File: src/rtl/trng_postproc.sv
// TRNG post-processing: raw-bit synchroniser, decimating strobe, repetition-count
// health test, von Neumann debiaser and LSB-first word packer with a one-word output buffer.
module trng_postproc #(
    parameter int WORD_W     = 8,
    parameter int SAMPLE_DIV = 1,
    parameter int RCT_CUTOFF = 32
) (
    input  logic              clk,
    input  logic              rst,
    input  logic              raw_bit,
    input  logic              en,
    output logic [WORD_W-1:0] rnd_data,
    output logic              rnd_valid,
    input  logic              rnd_ready,
    output logic              health_fail
);

    localparam int DIV_W = (SAMPLE_DIV > 1) ? $clog2(SAMPLE_DIV) : 1;
    localparam int BIT_W = $clog2(WORD_W + 1);
    localparam int REP_W = $clog2(RCT_CUTOFF + 1);

    localparam logic [DIV_W-1:0] DIV_LAST  = DIV_W'(SAMPLE_DIV - 1);
    localparam logic [BIT_W-1:0] BITS_FULL = BIT_W'(WORD_W);
    localparam logic [REP_W-1:0] REP_MAX   = REP_W'(RCT_CUTOFF);

    logic              s1_q, s2_q;
    logic [DIV_W-1:0]  div_cnt_q, div_cnt_d;
    logic              pend_q, pend_d;
    logic              b0_q, b0_d;
    logic [BIT_W-1:0]  bit_cnt_q, bit_cnt_d;
    logic [WORD_W-1:0] acc_q, acc_d;
    logic              last_q, last_d;
    logic [REP_W-1:0]  rep_cnt_q, rep_cnt_d;
    logic              health_fail_q, health_fail_d;
    logic [WORD_W-1:0] rnd_data_q, rnd_data_d;
    logic              rnd_valid_q, rnd_valid_d;

    logic             strobe;
    logic             rep_match;
    logic [REP_W-1:0] rep_inc;
    logic             trip;
    logic             vn_act;
    logic             emit;
    logic             acc_full;
    logic             load;

    // NOTE: every signal assigned in always_comb gets a default first, so no
    // path through the block leaves it unassigned and no latch is inferred.
    always_comb begin
        strobe    = en && (div_cnt_q == DIV_LAST);
        div_cnt_d = div_cnt_q;
        if (!en || strobe) begin
            div_cnt_d = '0;
        end else begin
            div_cnt_d = div_cnt_q + 1'b1;
        end

        // rep_cnt==0 marks "no sample seen since reset", so the first strobe never matches.
        rep_match     = (rep_cnt_q != '0) && (s2_q == last_q);
        rep_inc       = rep_cnt_q + 1'b1;
        trip          = strobe && rep_match && (rep_inc >= REP_MAX) && !health_fail_q;
        last_d        = strobe ? s2_q : last_q;
        rep_cnt_d     = rep_cnt_q;
        if (strobe) begin
            if (!rep_match) begin
                rep_cnt_d = REP_W'(1);
            end else if (rep_cnt_q != REP_MAX) begin
                rep_cnt_d = rep_inc;
            end
        end
        health_fail_d = health_fail_q | trip;

        vn_act = strobe && !health_fail_q && !trip;
        emit   = vn_act && pend_q && (b0_q != s2_q);
        pend_d = pend_q;
        b0_d   = b0_q;
        if (!en) begin
            pend_d = 1'b0;
        end else if (vn_act) begin
            if (!pend_q) begin
                b0_d   = s2_q;
                pend_d = 1'b1;
            end else begin
                pend_d = 1'b0;
            end
        end

        acc_full  = (bit_cnt_q == BITS_FULL);
        load      = acc_full && !health_fail_q && !trip && (!rnd_valid_q || rnd_ready);
        acc_d     = acc_q;
        bit_cnt_d = bit_cnt_q;
        if (load) begin
            bit_cnt_d = '0;
        end else if (emit && !acc_full) begin
            // A "10" pair emits 1 and "01" emits 0, i.e. the first bit of the pair.
            for (int i = 0; i < WORD_W; i++) begin
                if (bit_cnt_q == BIT_W'(i)) acc_d[i] = b0_q;
            end
            bit_cnt_d = bit_cnt_q + 1'b1;
        end

        rnd_data_d  = rnd_data_q;
        rnd_valid_d = rnd_valid_q;
        if (load) begin
            rnd_data_d  = acc_q;
            rnd_valid_d = 1'b1;
        end else if (rnd_valid_q && rnd_ready) begin
            rnd_valid_d = 1'b0;
        end

        if (trip) begin
            rnd_valid_d = 1'b0;
            bit_cnt_d   = '0;
            pend_d      = 1'b0;
        end
    end

    // NOTE: sequential state uses non-blocking assignments so every flop samples
    // the pre-edge value of the others, independent of statement order.
    always_ff @(posedge clk) begin
        if (rst) begin
            s1_q          <= 1'b0;
            s2_q          <= 1'b0;
            div_cnt_q     <= '0;
            pend_q        <= 1'b0;
            b0_q          <= 1'b0;
            bit_cnt_q     <= '0;
            acc_q         <= '0;
            last_q        <= 1'b0;
            rep_cnt_q     <= '0;
            health_fail_q <= 1'b0;
            rnd_data_q    <= '0;
            rnd_valid_q   <= 1'b0;
        end else begin
            s1_q          <= raw_bit;
            s2_q          <= s1_q;
            div_cnt_q     <= div_cnt_d;
            pend_q        <= pend_d;
            b0_q          <= b0_d;
            bit_cnt_q     <= bit_cnt_d;
            acc_q         <= acc_d;
            last_q        <= last_d;
            rep_cnt_q     <= rep_cnt_d;
            health_fail_q <= health_fail_d;
            rnd_data_q    <= rnd_data_d;
            rnd_valid_q   <= rnd_valid_d;
        end
    end

    assign rnd_data    = rnd_data_q;
    assign rnd_valid   = rnd_valid_q;
    assign health_fail = health_fail_q;

endmodule

File: config.mk
export PLATFORM = ihp-sg13g2
export DESIGN_NAME = trng_postproc
export DESIGN_NICKNAME = d
export VERILOG_FILES = /design/src/rtl/trng_postproc.sv
export SDC_FILE = /design/constraint.sdc
export NUM_CORES = 1
export LEC_CHECK = 0
export BUFFER_PORTS_ARGS = -buffer_cell sg13g2_buf_2
export CAP_MARGIN = 10
export CORE_MARGIN = 24
export CORE_UTILIZATION = 40
export CTS_BUF_LIST = sg13g2_buf_2 sg13g2_buf_4 sg13g2_buf_8
export DETAILED_ROUTE_END_ITERATION = 8
export PLACE_DENSITY_LB_ADDON = 0.3
export SYNTH_ARGS = -nofsm -noshare
export SYNTH_HDL_FRONTEND = slang
export SYNTH_SLANG_ARGS = --single-unit
File: constraint.sdc
create_clock -name clk -period 1.5 [get_ports clk]
set_input_delay 0.15 -clock clk [delete_from_list [all_inputs] [get_ports clk]]
set_output_delay 0.15 -clock clk [all_outputs]
set_load 0.01 [all_outputs]
==> results of run 1 <==
-- where the power goes --
part           internal, mW  switching (mW)  total (mW)
clock                 0.231           0.219       0.451
sequential             1.23         0.00429        1.24
combinational        0.0164          0.0331      0.0496
total                  1.48           0.257        1.74
-- metal layers --
| layer | global-route usage [%] | share of wire [%] | up-vias |
|---|---|---|---|
| Metal5 | 0 | 0.10 | - |
| Metal4 | 0 | 1.1 | 4 |
| Metal3 | 6.21 | 46 | 20 |
| Metal2 | 9.20 | 52 | 588 |
| Metal1 | - | - | 788 |
-- how the worst max path moves through the flow --
stage | startpoint | end | slack [ns]
after global placement | s2_q | rnd_data[7] | 0.17
after CTS | s2_q | rnd_data[2] | 0.15
after detailed placement | s2_q | rnd_data[0] | 0.17
after floorplan | rep_cnt_q[1] | acc_q[7] | 0.35
final | s2_q | rnd_data[2] | 0.16
after global routing | s2_q | rnd_data[5] | 0.008
-- cell usage after synthesis (all sizes together) (3+ instances only) --
master  number  area [um^2]
a21oi       21          191
buf          8          114
dfrbpq      34         1670
inv          6         32.7
mux2         9          163
nand2       20          145
nand2b      11         99.8
nand3        5         45.4
nand4       13          142
nor2         9         68.9
nor2b       17          158
nor3         5         45.4
nor4         3         43.5
o21ai       11         99.8
xnor2        3         43.5
xor2         4         58.1
-- flip-flops by register name, indices dropped and copies added (netlist names), 4 cells and up --
register and count:
rnd_data 8, bit_cnt_q 4, acc_q 8, rep_cnt_q 6
-- area by class of cell --
class                      count  area [um^2]
timing repair buffer          30          249
clock inverter                 6         32.7
sequential                    34         1670
fill                         478         4040
clock buffer                   9          131
inverter                       6         32.7
multi-input combinational    139         1400
tie                           35          254
-- logic make-up after synthesis --
kind of cell	count (synthesis)
compound gates	33
xor+xnor	7
buf+inv	14
flops	34
mux	9
other cells	2
simple gates	90
-- stage by stage --
step / setup slack, ns / power, mW / cell area, um^2 / instances / utilization, %
2_1_floorplan: 0.347 / 1.28 / 3470 / 222 / -
5_1_grt: 0.00846 / 1.80 / 3770 / 259 / 48.3
6_report: 0.160 / 1.74 / 3770 / 259 / 48.3
3_5_place_dp: 0.165 / 1.30 / 3610 / 244 / 46.2
4_1_cts: 0.147 / 1.75 / 3770 / 259 / 48.3
3_3_place_gp: 0.172 / 1.30 / 3610 / 244 / 46.2
-- what timing repair did --
item | CTS | global route
setup endpoints to repair | 0 | 1
resized for setup | 0 | 0
endpoints found under the hold margin | 0 | 0
==> out/results.txt, run 1 <==
Setup repair after global routing missed its margin = no
Metal3 Wirelength = 2250 um
Post-CTS setup buffer count = 0
FP Rows = 23
Final net count = 260
CTS tree = done
Most frequent cells in the layout = dfrbpq_1, tiehi, a21oi_1, nand2_1, buf_2
Synthesized cell area = 3230 um^2
Number of routed nets with antenna violations = 0
Combinational family with the most area after synthesis = simple AND/OR/NAND/NOR gates
Tapcells = 0
Pins over their fanout limit = 0
Root buf cell = buf_4
Total grt overflow = 0
Hold path cells = 2
Largest net degree at the start of global routing = 9
Clock Pin Slew Worst Setup and Hold Paths = 0.04 ns
Setup Skew = 0.00476 ns
Routed Metal2 length = 2540 um
Inserted Diodes = 0
Pwr dens = 461 nW/um^2
Avg Vias per Cell = 5.41
Die Y = 138 um
Worst hold path type = in2reg
H-Tree Depth = 3
Final setup fails = 0
Max_cap viols = 0
Core Region = 7800 um^2
Hold Path Sink = s1_q
Setup crit end kind = flip-flop
Slowest cell on the critical path = a221oi_1
Die W = 138 um
Critical path class = reg2reg
CP peak stage delay = 0.34 ns
R2R Path End = rnd_data[2]
Count of state elements after synthesis = 34
Cells along the critical path = xor2_1 > nor4_2 > a221oi_1 > buf_2 > nand2b_1 > a21oi_1
Synth Flop Type = dfrbpq_1
Fmax = 0.746 GHz
CP delay by family, top = compound AO/OA/AOI/OAI gates
Final hold slack = 0.0794 ns
Share of layout cells above drive strength 1 = 11.2%
XOR/XNOR Fraction of Synth Area = 3.14%
Routed len/inst = 18.7 um
Nature of the critical path startpoint = flip-flop
Die area = 19000 um^2
Reg2Reg Launch Point = s2_q
CP bufs+invs = 1
Post-DP HPWL = 3740 um
Initial Utilization = 41.4%
Area delta synth->final = 16.6%
Required time worst endpoint = 1.61 ns
Detailed-route wire length = 4850 um
Measured slew at the worst slew-check pin = 0.369 ns
Vias in the first global route = 1427
Metal4 wire len = 53 um
I/O pin count = 15
Syn_area_per_cell = 17.1 um^2
Hold Crit Start = raw_bit
Simple-gate share of the synthesized area = 25.8%
Fin. max-slew vios = 0
Buffers on Ports = 14
Worst skew pair latency = 0.23 ns
Mux contribution to synthesized area = 5.05%
Clk buf depth = 2
Tmin final = 1.34 ns
Post-synthesis compound-gate area fraction = 9.43%
Register area share after synthesis = 51.5%
Setup slack, reg-to-reg = 0.16 ns
Final hold violations = 0
First-pass GRT wire length = 7940 um
CTS buffer count = 9
Worst-path fanout max = 6
Sink Count = 34
Mapped Cells = 189
RD Place Congestion = 0.483
WP data arrival = 1.45 ns
GRT Util Overall = 3.77%
Cell variety after synth = 29
Setup TNS = 0 ns
Initial antenna violation count = 0
Post-route DRC = 0
# hold bufs at CTS = 0
CP Depth = 6
Slew margin rel. = 85.3%
Initial DRC count = 66
Number of vias after detailed routing = 1400
Final Cycle Share = 89.3%
Reg2Reg Depth = 6
Leak = 261 nW
VDD IR max = 2.74 mV
Drt first pass iters = 4
Syn. warnings = 1
Outcome = complete, no violations
No activity file was read; power rests on OpenSTA's default activity.
==> run 2: changes to the inputs <==
--- a/config.mk
+++ b/config.mk
@@ -5,6 +5,7 @@
 export SDC_FILE = /design/constraint.sdc
 export NUM_CORES = 1
 export LEC_CHECK = 0
+export ABC_AREA = 1
 export BUFFER_PORTS_ARGS = -buffer_cell sg13g2_buf_2
 export CAP_MARGIN = 10
 export CORE_MARGIN = 24
==> run 2 against run 1 <==
  * Clock-buffer cell count did not move
  * Area after synthesis down 3.5%
  * Clock power increased by 1%
  * Worst setup slack gained 0.046 ns
  * Die area down 2.3%
  * Non-clock buffer count is 7 lower
  * Via count shrank 6.7%
  * Final cell count increased by 4.2%
  * Fmax is 3.5% higher
  * Utilization rose by 2.2 points
  * Flip-flop and latch count unchanged
  * Highest routed layer unchanged
==> out/results.txt, run 2 <==
Outcome = complete, no violations
Most frequent cells in the layout = dfrbpq_1, tiehi, inv_1, nand2_1
Setup crit end kind = flip-flop
Measured slew at the worst slew-check pin = 0.228 ns
Initial DRC count = 54
Pins over their fanout limit = 0
Buffers on Ports = 14
Die W = 136 um
Cell variety after synth = 22
Syn. warnings = 1
GRT Util Overall = 3.63%
Fin. max-slew vios = 0
Avg Vias per Cell = 4.84
H-Tree Depth = 3
Slowest cell on the critical path = dfrbpq_1
Post-synth top cells = dfrbpq_1, nand2_1, inv_1
Final Cycle Share = 86.3%
Clk buf depth = 2
Routed len/inst = 16.4 um
Inserted Diodes = 0
WP data arrival = 1.40 ns
Worst skew pair latency = 0.23 ns
Tmin final = 1.29 ns
Largest net degree at the start of global routing = 9
Initial Utilization = 42.7%
Non-Filler Cell Area, Final = 3690 um^2
Worst-path fanout max = 8
Setup Skew = 0.00360 ns
CP Depth = 11
First-pass GRT wire length = 7250 um
CP bufs+invs = 0
Total grt overflow = 0
Number of routed nets with antenna violations = 0
Cts repair resizes = 0
Slew margin rel. = 90.9%
Most frequent cell after synthesis = dfrbpq_1
CP delay by family, top = simple AND/OR/NAND/NOR gates
Most common cell on crit path = nand2_2
Syn_area_per_cell = 15.4 um^2
Pwr dens = 479 nW/um^2
Filler Cells Inserted = 426
VDD IR max = 4.66 mV
Initial antenna violation count = 0
Mapped Cells = 203
Max_cap viols = 0
Root buf cell = buf_4
Setup repair after global routing missed its margin = no
CTS buffer count = 9
Critical path class = reg2reg
Area delta synth->final = 18.3%
RD Place Congestion = 0.443
Required time worst endpoint = 1.61 ns
Fmax = 0.773 GHz
Share of layout cells above drive strength 1 = 18.9%
I/O pin count = 15
Drt first pass iters = 4
Number of vias after detailed routing = 1306
Register area share after synthesis = 53.4%
Cells along the critical path = nand2_2 > nor2b_2 > nand2_2 > nand2_2 > nand2_2 > nand2_2 > nand3_1 > nor2b_2 > nand2_1 > nand2b_1 > nor2b_2
Die Y = 136 um
Core Region = 7300 um^2
Detailed-route wire length = 4440 um
Top-area cell type share of the netlist area = 53.4%
Synthesized cell area = 3120 um^2
Clock Pin Slew Worst Setup and Hold Paths = 0.04 ns
Count of state elements after synthesis = 34
Placed Area = 3500 um^2
Synth Flop Type = dfrbpq_1
Hold path cells = 2
Post-route DRC = 0
Synth area leader = dfrbpq_1
Sink Count = 34
Reg2Reg Depth = 11
Tapcells = 0
Worst hold path type = in2reg
Die area = 18600 um^2
Leak = 241 nW
Final hold violations = 0
Final net count = 271
Nature of the critical path startpoint = flip-flop
Vias in the first global route = 1324
CP peak stage delay = 0.22 ns
FP Rows = 22
CTS tree = done
Ranking of synthesized cells by area = dfrbpq_1, nand2_1, a21oi_1
Setup TNS = 0 ns
Final setup fails = 0
Post-DP HPWL = 3370 um
[run 2: kinds of logic after synthesis]
kind of cell | count (synthesis) | share of synthesized area [%]
AND/OR/NAND/NOR | 106 | 30.7
AO/OA/AOI/OAI | 33 | 9.60
XOR/XNOR | 1 | 0.466
flip-flops | 34 | 53.4
buffers and inverters | 27 | 5.36
other | 2 | 0.466
[run 2: where the power goes]
part / switching [mW] / internal [mW]
Clock: 0.226 / 0.232
Combinational: 0.0448 / 0.0217
Sequential: 0.00665 / 1.24
[run 2: repair_timing]
item / CTS / global route
hold buffers: 0 / 0
setup buffers: 0 / 1
endpoints found under the setup margin: 0 / 7
[run 2: final timing paths]
kind / start / to / slack (ns)
worst min register to register: s1_q / s2_q / 0.26
worst max-delay path: rep_cnt_q[3] / acc_q[6] / 0.21
worst max register to register: rep_cnt_q[3] / acc_q[6] / 0.21
worst min-delay path: rst / s2_q / 0.06
[run 2: area by class of cell]
type,instances,area (um^2),share of cell area (%)
Clock buffer,9,131,3.54
Clock inverter,6,32.7,0.885
Inverter,23,127,3.44
Multi-Input combinational cell,140,1270,34.4
Sequential cell,34,1670,45.2
Tie cell,35,254,6.89
Timing Repair Buffer,23,209,5.66
[run 2: worst register-to-register path: stages (launching register included)]
cell      delay, ns
dfrbpq_1       0.22
nand2_2        0.07
nor2b_2        0.07
nand2_2        0.06
nand2_2        0.04
nand2_2        0.05
nand2_2        0.04
nand3_1        0.20
nor2b_2        0.20
nand2_1        0.09
nand2b_1       0.05
nor2b_2        0.09
[run 2: through the flow]
step | cells | utilization, % | power, mW | hold slack (ns) | setup WS (ns)
3_5_place_dp | 254 | 47.9 | 1.32 | 0.247 | 0.118
4_1_cts | 269 | 50.2 | 1.78 | 0.0510 | 0.109
6_report | 270 | 50.5 | 1.77 | 0.0565 | 0.206
3_3_place_gp | 254 | 47.9 | 1.32 | 0.250 | 0.132
5_1_grt | 270 | 50.5 | 1.83 | 0.0429 | 0.0439
2_1_floorplan | 236 | - | 1.31 | 0.203 | 0.366
[run 2: layer usage]
metal   wire [um]  part of all wire, %  GRT usage (%)
Metal2       2410                   54           9.70
Metal3       1930                   43           5.32
Metal4         84                  1.9              0
Metal5         19                 0.43              0
==> run 3: changes to the inputs <==
==> constraint.sdc (replaced) <==
create_clock -name clk -period 1.45 [get_ports clk]
set_input_delay 0.145 -clock clk [delete_from_list [all_inputs] [get_ports clk]]
set_output_delay 0.145 -clock clk [all_outputs]
set_load 0.005 [all_outputs]
==> run 3 against run 2 <==
  * Routed wire length up 1.7%
  * First-iteration DRC count grew 39%
  * Design area grew 0.89%
  * Global-route usage is 0.072 points higher
  * Critical path depth up 1
  * Via count increased by 2.1%
  * Hold slack about the same
  * Fmax is 0.70% lower
  * Non-clock buffer count is 4 higher
  * Final cell count increased by 1.5%
  * Clock-buffer cell count did not move
==> out/results.txt, run 3 (synthesis results as in run 2) <==
Setup Skew = 0.00283 ns
Fmax = 0.767 GHz
Non-Filler Instances = 274
Die area = 18600 um^2
Pins over their fanout limit = 0
CP bufs+invs = 2
Clk buf depth = 2
Measured slew at the worst slew-check pin = 0.212 ns
Nature of the critical path startpoint = flip-flop
CP Depth = 12
Clock Pin Slew Worst Setup and Hold Paths = 0.04 ns
Fin. max-slew vios = 0
Setup repair after global routing missed its margin = no
Slowest cell on the critical path = dfrbpq_1
Worst skew pair latency = 0.22 ns
Inserted Diodes = 0
Hold path cells = 2
Tmin final = 1.30 ns
VDD IR max = 3.06 mV
Post-DP HPWL = 3420 um
Post-route DRC = 0
H-Tree Depth = 3
Routed len/inst = 16.5 um
R2R Path End = acc_q[1]
Leak = 233 nW
Routed Metal2 length = 2570 um
Detailed-route wire length = 4510 um
CP peak stage delay = 0.23 ns
Placed instance count = 254
CTS buffer count = 9
Final Cycle Share = 89.9%
Root buf cell = buf_4
Critical path class = reg2reg
RD Place Congestion = 0.443
Outcome = complete, no violations
First-pass GRT wire length = 7490 um
Total grt overflow = 0
Sink Count = 34
Number of routed nets with antenna violations = 0
GRT Util Overall = 3.70%
FP Rows = 22
Pwr dens = 490 nW/um^2
Vias in the first global route = 1400
Required time worst endpoint = 1.57 ns
Drt first pass iters = 3
Initial antenna violation count = 0
Setup slack, reg-to-reg = 0.15 ns
Die Y = 136 um
Die W = 136 um
Worst hold path type = in2reg
Metal4 wire len = 9 um
Most common cell on crit path = nand2_2
Largest net degree at the start of global routing = 9
Buffers on Ports = 14
CP delay by family, top = simple AND/OR/NAND/NOR gates
Core Region = 7300 um^2
Hold Crit Start = rst
Initial Utilization = 42.7%
Metal3 Wirelength = 1930 um
Reg2Reg Launch Point = rep_cnt_q[0]
Area delta synth->final = 19.4%
WP data arrival = 1.42 ns
Slew margin rel. = 91.5%
Number of vias after detailed routing = 1333
Most frequent cells in the layout = dfrbpq_1, tiehi, inv_1, nand2_1
Avg Vias per Cell = 4.86
Cells along the critical path = nand2_2 > inv_1 > nand2_2 > nand2_2 > nand2_2 > nand2_2 > nand3_1 > nor2b_2 > buf_1 > nand3_1 > nand2_1 > nor2b_2
Max_cap viols = 0
Initial DRC count = 75
Final setup fails = 0
I/O pin count = 15
Setup TNS = 0 ns
Tapcells = 0
Reg2Reg Depth = 12
Final net count = 275
Worst-path fanout max = 8
Final hold violations = 0
Setup crit end kind = flip-flop
Hold Path Sink = s2_q
Share of layout cells above drive strength 1 = 19.3%
CTS tree = done
-- run 3: stage by stage --
stage	cell area [um^2]	setup slack, ns	power, mW	util, %	hold slack, ns
final	3720	0.146	1.82	50.9	0.0569
after global routing	3720	0.00938	1.89	50.9	0.0400
after CTS	3670	0.0621	1.84	50.2	0.0471
after detailed placement	3500	0.0795	1.37	47.9	0.247
after global placement	3500	0.0821	1.37	47.9	0.250
after floorplan	3360	0.316	1.36	-	0.198
-- run 3: repair_timing --
| item | in CTS | in global routing |
|---|---|---|
| endpoints found under the hold margin | 0 | 0 |
| endpoints found under the setup margin | 0 | 11 |
| hold buffers | 0 | 0 |
| setup buffers | 0 | 5 |
| gates resized for setup | 0 | 0 |
-- run 3: layout make-up --
type / count / area [um^2]
fillers: 458 / 3580
flip-flops and latches: 34 / 1670
multi-input cells: 140 / 1270
tie cells: 35 / 254
repair buffers: 27 / 241
clock buffers: 9 / 131
inverters: 23 / 127
clock inverters: 6 / 32.7
-- run 3: power by group --
part	switching [mW]	internal [mW]	total (mW)
Sequential	0.00716	1.28	1.29
Combinational	0.0465	0.0225	0.0690
Clock	0.227	0.239	0.467
Total	0.281	1.54	1.82
-- run 3: worst max path at each step --
stage	startpoint	endpoint	slack (ns)
3_3_place_gp	rep_cnt_q[2]	rnd_data[2]	0.08
6_report	rep_cnt_q[0]	acc_q[1]	0.15
5_1_grt	rep_cnt_q[2]	acc_q[0]	0.009
3_5_place_dp	rep_cnt_q[0]	rnd_data[2]	0.08
2_1_floorplan	rep_cnt_q[3]	acc_q[4]	0.32
4_1_cts	rep_cnt_q[0]	rnd_data[2]	0.06
-- run 3: routing by layer --
metal,global-route usage (%),vias up,share of wire [%]
Metal5,0,-,0
Metal4,0,0,0.20
Metal3,5.87,4,43
Metal2,9.32,556,57
Metal1,-,773,-
